**src/rtl/memory_access_stage_pkg.sv**
```systemverilog
// rtl/memory_access_stage_pkg.sv - shared types and helpers for the memory access stage
package memory_access_stage_pkg;

  typedef enum logic [1:0] {
    MEM_BYTE = 2'd0,
    MEM_HALF = 2'd1,
    MEM_WORD = 2'd2
  } MemAccessWidth;

  typedef enum logic {
    IDLE = 1'b0,
    WAIT = 1'b1
  } MemStageState;

  typedef struct packed {
    logic [31:0] pc;
    logic [31:0] data;
    logic        rd_w_enable;
    logic [4:0]  rd_addr;
  } WritebackStagePipeReg;

  // Encoding 3 is reserved and behaves as a full word.
  function automatic logic [3:0] lane_mask(input logic [1:0] width, input logic [1:0] offset);
    case (MemAccessWidth'(width))
      MEM_BYTE: lane_mask = 4'b0001 << offset;
      MEM_HALF: lane_mask = 4'b0011 << offset;
      default:  lane_mask = 4'b1111;
    endcase
  endfunction

endpackage

```
**src/rtl/load_data_extender.sv**
```systemverilog
// rtl/load_data_extender.sv - selects the addressed byte/half of a read word and extends it
module load_data_extender
  import memory_access_stage_pkg::*;
(
  input  logic [31:0] rdata,
  input  logic [1:0]  addr_lo,
  input  logic [1:0]  width,
  input  logic        is_unsigned,
  output logic [31:0] result
);

  logic [7:0]  byte_sel;
  logic [15:0] half_sel;

  always_comb begin
    byte_sel = rdata[{addr_lo, 3'b000} +: 8];
    half_sel = addr_lo[1] ? rdata[31:16] : rdata[15:0];
    case (MemAccessWidth'(width))
      MEM_BYTE: result = is_unsigned ? {24'd0, byte_sel} : {{24{byte_sel[7]}}, byte_sel};
      MEM_HALF: result = is_unsigned ? {16'd0, half_sel} : {{16{half_sel[15]}}, half_sel};
      default:  result = rdata;
    endcase
  end

endmodule

```
**src/rtl/memory_access_stage.sv**
```systemverilog
// rtl/memory_access_stage.sv - issues loads/stores over req/ack, stalls while pending, drives writeback
module memory_access_stage
  import memory_access_stage_pkg::*;
#(
  parameter int ADDR_W = 32,
  parameter int DATA_W = 32
) (
  input  logic              clk,
  input  logic              rst,
  input  logic [31:0]       exPc,
  input  logic [31:0]       exAluResult,
  input  logic [DATA_W-1:0] exWData,
  input  logic [1:0]        exMemAccessWidth,
  input  logic              exRdWEnable,
  input  logic [4:0]        exRdAddr,
  input  logic              exRdForwardable,
  input  logic              exIsLoad,
  input  logic              exIsStore,
  input  logic              exIsLoadUnsigned,
  output logic              dmemReq,
  output logic              dmemWe,
  output logic [ADDR_W-1:0] dmemAddr,
  output logic [3:0]        dmemBe,
  output logic [DATA_W-1:0] dmemWData,
  input  logic              dmemAck,
  input  logic [DATA_W-1:0] dmemRData,
  output logic              memStall,
  output logic              misalignFault,
  output logic [31:0]       memBypassData,
  output logic [31:0]       wbPc,
  output logic [31:0]       wbData,
  output logic              wbRdWEnable,
  output logic [4:0]        wbRdAddr
);

  MemStageState         state_q, state_d;
  WritebackStagePipeReg wb_q, wb_d;

  logic        is_mem;
  logic        misaligned;
  logic        access;
  logic        load_done;
  logic [31:0] load_ext;
  logic [31:0] result_data;

  load_data_extender u_ext (
    .rdata       (dmemRData),
    .addr_lo     (exAluResult[1:0]),
    .width       (exMemAccessWidth),
    .is_unsigned (exIsLoadUnsigned),
    .result      (load_ext)
  );

  always_comb begin
    is_mem     = exIsLoad | exIsStore;
    misaligned = is_mem &&
                 (((exMemAccessWidth == MEM_HALF) && exAluResult[0]) ||
                  (exMemAccessWidth[1] && (exAluResult[1:0] != 2'b00)));
    access     = is_mem && !misaligned;
  end

  // Request fields come straight from the ex* inputs, which upstream holds during a stall.
  always_comb begin
    state_d       = state_q;
    dmemReq       = 1'b0;
    memStall      = 1'b0;
    misalignFault = 1'b0;
    if (!rst) begin
      case (state_q)
        IDLE: begin
          misalignFault = misaligned;
          if (access) begin
            dmemReq = 1'b1;
            if (!dmemAck) begin
              state_d  = WAIT;
              memStall = 1'b1;
            end
          end
        end
        WAIT: begin
          dmemReq  = 1'b1;
          memStall = !dmemAck;
          if (dmemAck) begin
            state_d = IDLE;
          end
        end
        default: state_d = IDLE;
      endcase
    end
  end

  always_comb begin
    dmemWe   = dmemReq & exIsStore;
    dmemAddr = {exAluResult[ADDR_W-1:2], 2'b00};
    dmemBe   = lane_mask(exMemAccessWidth, exAluResult[1:0]);
    case (MemAccessWidth'(exMemAccessWidth))
      MEM_BYTE: dmemWData = {4{exWData[7:0]}};
      MEM_HALF: dmemWData = {2{exWData[15:0]}};
      default:  dmemWData = exWData;
    endcase
  end

  always_comb begin
    load_done     = dmemReq & dmemAck & exIsLoad;
    result_data   = load_done ? load_ext : exAluResult;
    memBypassData = exRdForwardable ? result_data : 32'd0;
  end

  always_comb begin
    wb_d = '0;
    if (!memStall) begin
      wb_d.pc          = exPc;
      wb_d.data        = result_data;
      wb_d.rd_w_enable = exRdWEnable & ~exIsStore & ~misaligned;
      wb_d.rd_addr     = exRdAddr;
    end
  end

  always_ff @(posedge clk) begin
    if (rst) begin
      state_q <= IDLE;
      wb_q    <= '0;
    end else begin
      state_q <= state_d;
      wb_q    <= wb_d;
    end
  end

  assign wbPc        = wb_q.pc;
  assign wbData      = wb_q.data;
  assign wbRdWEnable = wb_q.rd_w_enable;
  assign wbRdAddr    = wb_q.rd_addr;

endmodule
```
**config.mk**
```make
export PLATFORM = ihp-sg13g2
export DESIGN_NAME = memory_access_stage
export DESIGN_NICKNAME = d
export VERILOG_FILES = /design/src/rtl/memory_access_stage_pkg.sv /design/src/rtl/load_data_extender.sv /design/src/rtl/memory_access_stage.sv
export SDC_FILE = /design/constraint.sdc
export NUM_CORES = 1
export LEC_CHECK = 0
export CAP_MARGIN = 20
export CORE_MARGIN = 25
export CORE_UTILIZATION = 55
export DETAILED_ROUTE_END_ITERATION = 10
export DONT_BUFFER_PORTS = 1
export PLACE_DENSITY = 0.72
export SLEW_MARGIN = 0
export SYNTH_ARGS = -nofsm -noshare
export SYNTH_HDL_FRONTEND = slang
export SYNTH_HIERARCHICAL = 1
export SYNTH_SLANG_ARGS = --single-unit
```
**constraint.sdc**
```tcl
create_clock -name clk -period 2.4 [get_ports clk]
set_input_delay 0.48 -clock clk [delete_from_list [all_inputs] [get_ports clk]]
set_output_delay 0.48 -clock clk [all_outputs]
set_load 0.02 [all_outputs]
```
# After elaboration in Yosys (flattened, before gate mapping)
# Index checks and enable logic that the tools add are counted.
# Widths: inputs -> output; s select.
op_classes:
  shift: 3
  reduce_logical: 10
  n_eq_ne: 1
  muxes: 18
  bitwise: 9
op_table:
  columns: ["operator", "n"]
  rows:
  - ["$mux 32", 4]
  - ["$pmux 32 s2", 2]
  - ["$shiftx 32x6->8", 1]
  - ["$mux 16", 1]
  - ["$pmux 4 s2", 1]
  - ["$mux 1", 7]
  - ["$pmux 1 s2", 3]
  - ["$and 1x1->1", 5]
  - ["$logic_and 1x1->1", 4]
  - ["$shl 1x2->4 const A", 1]
  - ["$shl 2x2->4 const A", 1]
  - ["$not 1->1", 3]
  - ["$eq 2x1->1 const B", 1]
  - ["$logic_not 1->1", 2]
  - ["$logic_not 2->1", 1]
  - ["$reduce_bool 2->1", 1]
  - ["$reduce_or 2->1", 1]
  - ["$logic_or 1x1->1", 1]
  - ["$or 1x1->1", 1]
word_totals:
  elab_cells: 46
  input_bits: 143
  reg_bits: 71

# Logic depth before layout (Yosys ltp)
# Gate-level depths: netlist of run 1.
depth:
  word_depth: 13
  ltp_mapped: 10

# Cells and area by module
# Netlist of run 1, hierarchy kept.
by_module_without_submodules:
  columns: ["module", "cells_each", "instances", "area_per_inst_um2", "seq_area_each_um2"]
  rows:
  - ["memory_access_stage", 489, 1, 7346.5, 3478.2]
  - ["load_data_extender", 124, 1, 1235.0, 0.0]

# Worst setup path before layout of run 1
# Ideal clock, no wire load.
synth_timing:
  kind: "input to output"
  startpoint: "input exAluResult[1]"
  endpoint: "output memBypassData[20]"
  setup_slack_ps: 503
  path_buffers: 2
  path_stages: 10
  t_required_ps: 1920
  arrival_ps: 1417
  cell_sequence: "mux2_2 > mux2_1 > nand3b_1 > buf_8 > buf_8 > o21ai_1 > inv_1 > nor2_1 > a221oi_1 > nor2b_1"
synth_between:
  word_cells_on_any_way: 18
  classes_between: "shift: 1; mux: 9; bitwise: 2; reduce/logical: 6"
synth_lines:
  columns: ["element", "line", "text"]
  rows:
  - ["start, declared", "memory_access_stage.sv:11", "input logic [31:0] exAluResult,"]
  - ["$shiftx 32x6->8 or $mux 16 (tied branches)", "load_data_extender.sv:16, load_data_extender.sv:17", null]
  - ["$mux 32, on equally long branches", "load_data_extender.sv:19, load_data_extender.sv:20", null]
  - ["$pmux 32 s2 *", "load_data_extender.sv:18", "case (MemAccessWidth'(width))"]
  - ["net load_ext[20]", "memory_access_stage.sv:43", "logic [31:0] load_ext;"]
  - ["$mux 32 *", "memory_access_stage.sv:105", "result_data = load_done ? load_ext : exAluResult;"]
  - ["$mux 32 *", "memory_access_stage.sv:106", "memBypassData = exRdForwardable ? result_data : 32'd0;"]
  - ["end, declared", "memory_access_stage.sv:29", "output logic [31:0] memBypassData,"]
# Mark *: on every way through the listed nets, which the timed path passes. The rest lies on a longest branch.

# Final worst setup path of run 1
layout_timing:
  startpoint: "input exAluResult[1]"
  endpoint: "output memBypassData[24]"
# Same word-level chain as after synthesis.

==> results of run 1 <==
-- cells in the mapped netlist --
master | instances | area [µm²]
a21oi_2 | 3 | 43.5
buf_8 | 12 | 283
a21o_1 | 17 | 216
buf_1 | 62 | 450
nor2b_1 | 83 | 753
nand2b_1 | 1 | 9.07
buf_2 | 7 | 63.5
nor2_2 | 1 | 10.9
nor4_1 | 1 | 10.9
tielo | 1 | 7.26
buf_4 | 1 | 14.5
nand3b_1 | 2 | 25.4
and2_1 | 73 | 662
mux2_1 | 18 | 327
a21o_2 | 1 | 14.5
mux2_2 | 1 | 20.0
inv_1 | 40 | 218
nor3_2 | 1 | 16.3
nor2b_2 | 2 | 25.4
tiehi | 1 | 7.26
dfrbpq_1 | 71 | 3480
nand4_1 | 1 | 10.9
o21ai_1 | 29 | 263
a21oi_1 | 12 | 109
nor2_1 | 88 | 639
or2_1 | 3 | 27.2
a22oi_1 | 16 | 174
a221oi_1 | 32 | 464
nand2_1 | 33 | 240
-- per-stage QoR --
stage                     hold slack, ns  power (µW)  worst slack [ns]  area [µm²]  instances
after floorplan                    0.491        2130             0.503        9100        684
after global placement             0.493        2150             0.269        8610        645
after detailed placement           0.493        2160             0.224        8610        645
after CTS                          0.207        3010             0.221        9050        671
after global routing               0.184        3110             0.105        9050        671
final                              0.213        2980             0.243        9050        671
-- critical path: stages --
cell and delay (ns):
mux2_2 0.14, mux2_1 0.11, nand3b_1 0.22, buf_1 0.19, o21ai_1 0.07, inv_1 0.05, nor2_1 0.07, a221oi_1 0.11
nor2b_1 0.23
-- logic make-up after synthesis --
| kind of cell | Yosys count | share of synthesized area, % |
|---|---|---|
| simple gates | 289 | 28.3 |
| buf+inv | 122 | 12.0 |
| compound gates | 110 | 15.0 |
| flops | 71 | 40.5 |
| mux | 19 | 4.04 |
| other cells | 2 | 0.169 |
-- final cells by class --
| class | count | area (µm²) | area share [%] |
|---|---|---|---|
| Sequential cell | 71 | 3480 | 38.4 |
| Timing Repair Buffer | 43 | 321 | 3.55 |
| Tie cell | 73 | 530 | 5.86 |
| Clock buffer | 17 | 392 | 4.33 |
| Inverter | 40 | 218 | 2.41 |
| Clock inverter | 9 | 49.0 | 0.541 |
| Multi-Input combinational cell | 418 | 4060 | 44.9 |
-- worst max path at each step --
stage / slack (ns) / cells past startpoint / endpoint
CTS: 0.22 / 9 / memBypassData[24]
global route: 0.10 / 9 / memBypassData[24]
global placement: 0.27 / 9 / memBypassData[22]
finish: 0.24 / 9 / memBypassData[24]
floorplan: 0.50 / 10 / memBypassData[20]
detailed placement: 0.22 / 9 / memBypassData[24]
-- metal layers --
metal / up-vias / GRT usage, % / routed length (µm)
Metal5: - / 0 / 0
Metal4: 0 / 0.116 / 486
Metal3: 71 / 16.7 / 10800
Metal2: 1835 / 23.4 / 11600
Metal1: 2047 / - / -
-- sequential cells by signal, indices dropped and copies added, names as in the netlist --
| name | flops |
|---|---|
| wbData | 32 |
| wbPc | 32 |
| state_q | 1 |
| wbRdWEnable | 1 |
| wbRdAddr | 5 |
-- where the power goes --
group / switching (µW) / internal (µW) / total, µW
sequential: 72.9 / 1690 / 1770
clock: 331 / 512 / 843
combinational: 228 / 140 / 369
==> qor.yml, run 1 <==
cts_tree: "done"
hpwl_um: 19700
p_leak_uw: 0.419
overflow: 0
grt_pass1_wl_um: 32800
num_vias: 3953
fin_skew_ns: 0.00829
synthCells: 613
cts_resized: 0
worstHoldStart: "exIsStore"
port_buffers: 0
die_h_um: 175
hold_viol_final: 0
required_ns: 1.92
maxSlewViolCount: 0
maxCapViolations: 0
ys_warn_count: 4
clkTransAtPathRegs_ns: 0.03
synth_area_um2: 8580
worst-endpoint-arrival_ns: 1.68
ff2ff_setup_slack_ns: 1.22
cts_made_buffers: 17
drv_fanout: 1
relSlewSlack_pct: 87.0
hold_class: "input port to flip-flop"
finalCriticalPeriod_ns: 2.16
vias_per_cell: 5.89
grt_usage_pct: 9.89
peakVddDrop_v: 0.00540
ios: 317
final_cell_mix: "nor2_1 (88), nor2b_1 (83), and2_1 (73)"
cts-root-buf: "buf_4"
period_share_pct: 89.9
diodes: 0
hold_end: "wbRdWEnable$_SDFF_PP0_"
r2r_end: "wbData[10]$_SDFF_PP0_"
worst_pin_slew_ns: 0.327
initial_core_util_pct: 57.1
grt_antenna_before_repair: 0
rsz0062_at_grt: "false"
wl_per_cell_um: 34.2
gp_congestion: 0.612
synth.distinct_cells: 29
cts_setup_buffers: 0
layout_commonest_cell: "nor2_1"
violations: "fanout limit"
reg2reg_from: "state_q$_SDFF_PP0_"
postCtsHoldBufs: 0
clk_latency_ns: 0.33
final_nets: 807
num_rows: 32
drt-total-wl_um: 22900
grt_max_degree: 42
r2r_cells: 6
whs_path_depth: 1
grt_pass1_vias: 4006
die_area_um2: 30600
core_area_um2: 15000
crit_type: "input port to output port"
max_freq_mhz: 464
fillers: 813
cp-start-kind: "input port"
endpoint_kind: "output port"
area_growth_pct: 5.43
ant_nets: 0
final.setup.tns_ns: 0
fin_util_pct: 60.2
taps: 0
drtIter0Drc: 219
htreeDepth: 4
die_w_um: 175
drt_pass1_iterations: 4
ys_ff_latch: 71
startpoint: "exAluResult[1]"
setup_violations: 0
clock_sinks: 71
drive_gt1_share_pct: 4.17
clockBufferDepth: 2
drc: 0
crit_fanout: 29
ys_seq_area_share_pct: 40.5
avgSynthCellArea_um2: 14.0
outcome: "complete, but fails checks"
pwr_density_cell_nw_per_um2: 329
No activity file was read; power rests on OpenSTA's default activity.
==> run 2, diff against run 1 <==
Settings changed: CORE_UTILIZATION 55 to 60, HOLD_SLACK_MARGIN set to 0.05, PLACE_DENSITY 0.72 to 0.78.
==> qor.yml, run 2 (same netlist as run 1, synthesis figures left out) <==
crit_fanout: 29  # unchanged
finalCriticalPeriod_ns: 2.10  # -0.0542 ns
die_h_um: 170  # -3.0%
drc: 0  # unchanged
p_seq_share_pct: 59.4  # about the same
drt-total-wl_um: 22600  # -1.3%
hpwl_um: 19600  # -0.70%
clockBufferDepth: 2  # unchanged
clock_sinks: 71  # unchanged
p_leak_uw: 0.344  # -18%
die_area_um2: 28800  # -6.0%
core_area_um2: 13900  # -7.2%
period_share_pct: 87.6  # -2.3 points
maxSlewViolCount: 0  # unchanged
relSlewSlack_pct: 86.4  # -0.59 points
combPwrFrac_pct: 12.4  # about the same
slowest_stage: "nor2b_1"
worst-endpoint-arrival_ns: 1.62  # -0.06 ns
vias_per_cell: 5.88  # -0.20%
violations: "fanout limit"
hold_slack_ns: 0.211  # -0.00119 ns
cts_resized: 0  # unchanged
hold_class: "input port to flip-flop"
drtIter0Drc: 277  # +26%
diodes: 0  # unchanged
clkTransAtPathRegs_ns: 0.03  # about the same
crit_type: "input port to output port"
drive_gt1_share_pct: 3.87  # -0.30 points
final.setup.tns_ns: 0  # unchanged
outcome: "complete, but fails checks"
swShare_pct: 21.1  # -0.067 points
cp-start-kind: "input port"
p_int_uw: 2350  # about the same
rsz0062_at_grt: "false"
cp_cell_sequence: "mux2_2 > mux2_1 > nand3b_1 > buf_1 > o21ai_1 > inv_1 > nor2_1 > a221oi_1 > nor2b_1"
hold_viol_final: 0  # unchanged
final_nets: 808  # +0.12%
slowest_delay_ns: 0.21  # -0.02 ns
grt_pass1_vias: 3989  # -0.42%
maxCapViolations: 0  # unchanged
grt_max_degree: 42  # unchanged
gp_congestion: 0.643  # +5.1%
die_w_um: 170  # -3.0%
drt_pass1_iterations: 4  # unchanged
initial_core_util_pct: 61.5  # +4.5 points
ios: 317  # unchanged
power_frac_clock_pct: 28.2  # about the same
worst_pin_slew_ns: 0.341  # +0.0147 ns
overflow: 0  # unchanged
grt_pass1_wl_um: 32300  # -1.6%
cts_setup_buffers: 0  # unchanged
drv_fanout: 1  # unchanged
num_rows: 31  # -3.1%
peakVddDrop_v: 0.00665  # +23%
cts_tree: "done"
max_freq_mhz: 476  # +2.6%
setup_violations: 0  # unchanged
clk_latency_ns: 0.32  # about the same
port_buffers: 0  # unchanged
ant_nets: 0  # unchanged
grt_antenna_before_repair: 0  # unchanged
final_cell_mix: "nor2_1 (88), nor2b_1 (83), and2_1 (73)"
pwr_density_cell_nw_per_um2: 329  # about the same
num_vias: 3951  # -0.051%
endpoint_kind: "output port"
fin_skew_ns: 0.00270  # -0.00558 ns
taps: 0  # unchanged
area_growth_pct: 5.41  # about the same
p_switching_uw: 629  # -0.43%
htreeDepth: 4  # unchanged
grt_usage_pct: 10.4  # +0.53 points
postCtsHoldBufs: 0  # unchanged
cts_made_buffers: 17  # unchanged
wl_per_cell_um: 33.7  # -1.5%
layout_commonest_cell: "nor2_1"
cts-root-buf: "buf_4"
required_ns: 1.92  # about the same
run 2: cell types whose count changed in the layout (fill, tap and decap cells not counted):
cell	delta
buf_1	+3
buf_2	-1
buf_4	-1
run 2: per-layer routing:
metal,wire length [µm],track usage (%)
Metal3,10600,17.1
Metal4,536,0.173
Metal5,0,0
Metal2,11500,25.3
run 2: metrics by stage:
stage                     setup WS (ns)  power [µW]  utilization [%]  instances  instance area, µm²
after floorplan                   0.503        2130                -        684                9100
after detailed placement          0.284        2150             61.7        646                8610
after global placement            0.329        2140             61.7        646                8610
final                             0.297        2980             64.9        672                9050
after global routing              0.171        3100             64.9        672                9050
after CTS                         0.283        2990             64.9        672                9050
run 2: area by class of cell:
cell class,count,area (µm²)
Clock inverter,9,49.0
Tie cell,73,530
Sequential cell,71,3480
Fill cell,754,4900
Inverter,40,218
Clock buffer,17,392
Multi-Input combinational cell,418,4060
Timing Repair Buffer,44,319
run 2: critical path, delay by kind of cell:
| kind | cells | cell delay (ns) |
|---|---|---|
| AND/OR/NAND/NOR | 3 | 0.46 |
| AO/OA/AOI/OAI | 2 | 0.20 |
| buffers and inverters | 2 | 0.23 |
| multiplexers | 2 | 0.25 |
run 2: path summary, 6_finish.rpt:
| kind | startpoint | to | slack (ns) | depth (start not counted) |
|---|---|---|---|---|
| min | exIsStore | wbRdWEnable$_SDFF_PP0_ | 0.21 | 1 |
| min reg2reg | state_q$_SDFF_PP0_ | wbData[21]$_SDFF_PP0_ | 0.53 | 3 |
| max reg2reg | state_q$_SDFF_PP0_ | wbData[5]$_SDFF_PP0_ | 1.01 | 6 |
| max | exAluResult[1] | memBypassData[23] | 0.30 | 9 |
run 2: power groups by stage:
stage	combinational, µW	sequential [µW]	clock (µW)
6_report	369	1770	840
5_1_grt	411	1770	912
4_1_cts	369	1770	852
3_5_place_dp	368	1790	0
3_3_place_gp	358	1790	0
2_1_floorplan	366	1770	0
==> run 3, diff against run 2 <==
Settings changed: CAP_MARGIN 20 to unset, SKIP_LAST_GASP set to 1.
Clock period 2.4 ns to 1.95 ns, I/O delays scaled along.
==> qor.yml, run 3 (same netlist as run 1, synthesis figures left out) <==
die_w_um: 170  # unchanged
area_growth_pct: 9.75
rsz0062_at_grt: "true"
drt_pass1_iterations: 5  # +1
endpoint_kind: "output port"
maxCapViolations: 0  # unchanged
initial_core_util_pct: 61.5  # unchanged
max_freq_mhz: 528
crit_type: "input port to output port"
worst_pin_slew_ns: 0.310  # -0.0311 ns
reg2reg_from: "state_q$_SDFF_PP0_"
diodes: 0  # unchanged
setup_violations: 0  # unchanged
fin_util_pct: 67.5  # +2.7 points
core_area_um2: 13900  # unchanged
p_switching_uw: 781  # +24%
violations: "fanout limit"
crit_end: "memBypassData[25]"
hpwl_um: 19700  # +0.59%
drive_gt1_share_pct: 7.61  # +3.7 points
die_h_um: 170  # unchanged
r2r_cells: 6  # unchanged
grt_max_degree: 42  # unchanged
drv_fanout: 1  # unchanged
grt_pass1_wl_um: 32800  # +1.4%
relSlewSlack_pct: 87.6  # +1.2 points
final_nets: 846  # +4.7%
power_frac_clock_pct: 27.9  # -0.3 points
p_int_uw: 2920  # +24%
clock_sinks: 71  # unchanged
hold_class: "input port to flip-flop"
gp_congestion: 0.616  # -4.1%
cts_made_buffers: 17  # unchanged
overflow: 0  # unchanged
final_cell_mix: "nor2_1 (87), nor2b_1 (83), and2_1 (73)"
grt_antenna_before_repair: 0  # unchanged
clkTransAtPathRegs_ns: 0.03  # about the same
p_seq_share_pct: 58.9  # -0.5 points
taps: 0  # unchanged
grt_usage_pct: 10.5  # +0.055 points
port_buffers: 0  # unchanged
period_share_pct: 97.1
wl_per_cell_um: 32.3  # -4.0%
drtIter0Drc: 323  # +17%
crit_fanout: 29  # unchanged
pwr_density_cell_nw_per_um2: 393  # +19%
grt_pass1_vias: 4093  # +2.6%
num_rows: 31  # unchanged
clk_latency_ns: 0.33  # about the same
cts_tree: "done"
required_ns: 1.56  # -0.36 ns
ios: 317  # unchanged
r2r_end: "wbData[21]$_SDFF_PP0_"
ff2ff_setup_slack_ns: 0.77  # -0.24 ns
fin_skew_ns: 0.00756  # +0.00486 ns
drt-total-wl_um: 22900  # +1.4%
layout_commonest_cell: "nor2_1"
cp-start-kind: "input port"
maxSlewViolCount: 0  # unchanged
vias_per_cell: 5.85  # -0.54%
num_vias: 4152  # +5.1%
worst-endpoint-arrival_ns: 1.50  # -0.12 ns
die_area_um2: 28800  # unchanged
ant_nets: 0  # unchanged
startpoint: "exAluResult[1]"
drc: 0  # unchanged
clockBufferDepth: 2  # unchanged
peakVddDrop_v: 0.0127  # +91%
combPwrFrac_pct: 13.3  # +0.9 points
hold_viol_final: 0  # unchanged
finalCriticalPeriod_ns: 1.89
hold_slack_ns: 0.127  # -0.0846 ns
p_leak_uw: 0.337  # -2.2%
swShare_pct: 21.1  # -0.026 points
cts-root-buf: "buf_4"
htreeDepth: 4  # unchanged
outcome: "complete, but fails checks"
==> run 3: how the worst min path moves through the flow <==
stage                   start                     end  slack [ns]  depth (start not counted)
floorplan           exIsStore  wbRdWEnable$_SDFF_PP0_        0.45                          1
global placement    exIsStore  wbRdWEnable$_SDFF_PP0_        0.45                          1
detailed placement  exIsStore  wbRdWEnable$_SDFF_PP0_        0.46                          1
CTS                 exIsStore  wbRdWEnable$_SDFF_PP0_        0.11                          1
global route        exIsStore  wbRdWEnable$_SDFF_PP0_         0.1                          1
finish              exIsStore  wbRdWEnable$_SDFF_PP0_        0.13                          1
==> run 3: worst max-delay path, cell delays in order <==
cell and delay, ns:
mux2_2 0.18, mux2_1 0.13, nand3b_1 0.06, buf_4 0.11
buf_4 0.11, o21ai_1 0.06, inv_1 0.04, nor2_1 0.04
a221oi_1 0.20, nor2b_1 0.06, buf_1 0.12
==> run 3: metal layers <==
layer | vias up | GRT usage [%] | wire length, µm
Metal3 | 157 | 17.0 | 10500
Metal2 | 1866 | 25.5 | 11200
Metal4 | 5 | 0.267 | 1130
Metal5 | - | 0 | 67
Metal1 | 2124 | - | -
==> run 3: final cells by class <==
type                    instances  area [µm²]
inverters                      40         218
clock inverters                 9        49.0
clock buffers                  17         392
multi-input cells             418        4060
fillers                       681        4530
repair buffers                 82         688
tie cells                      73         530
flip-flops and latches         71        3480
==> run 3: power by group through the flow <==
stage	logic (µW)	clock network [µW]	registers, µW
2_1_floorplan	451	0	2170
3_3_place_gp	464	0	2200
3_5_place_dp	476	0	2200
4_1_cts	477	1060	2180
5_1_grt	547	1130	2180
6_report	490	1030	2180
==> run 3: per-stage QoR <==
step	std cells	setup TNS [ns]	total power, µW	setup WS, ns	area (µm²)
finish	710	0	3700	0.0557	9420
CTS	698	0	3710	0.00186	9290
global route	710	-0.307	3860	-0.0535	9420
detailed placement	672	0	2670	0.00827	8850
floorplan	684	0	2620	0.233	9100
global placement	672	0	2660	0.0522	8850
==> run 3: repair_timing <==
item / in CTS / in global routing
setup buffers: 0 / 12
resized for setup: 0 / 15
hold buffers: 0 / 0
endpoints found under the setup margin: 0 / 22
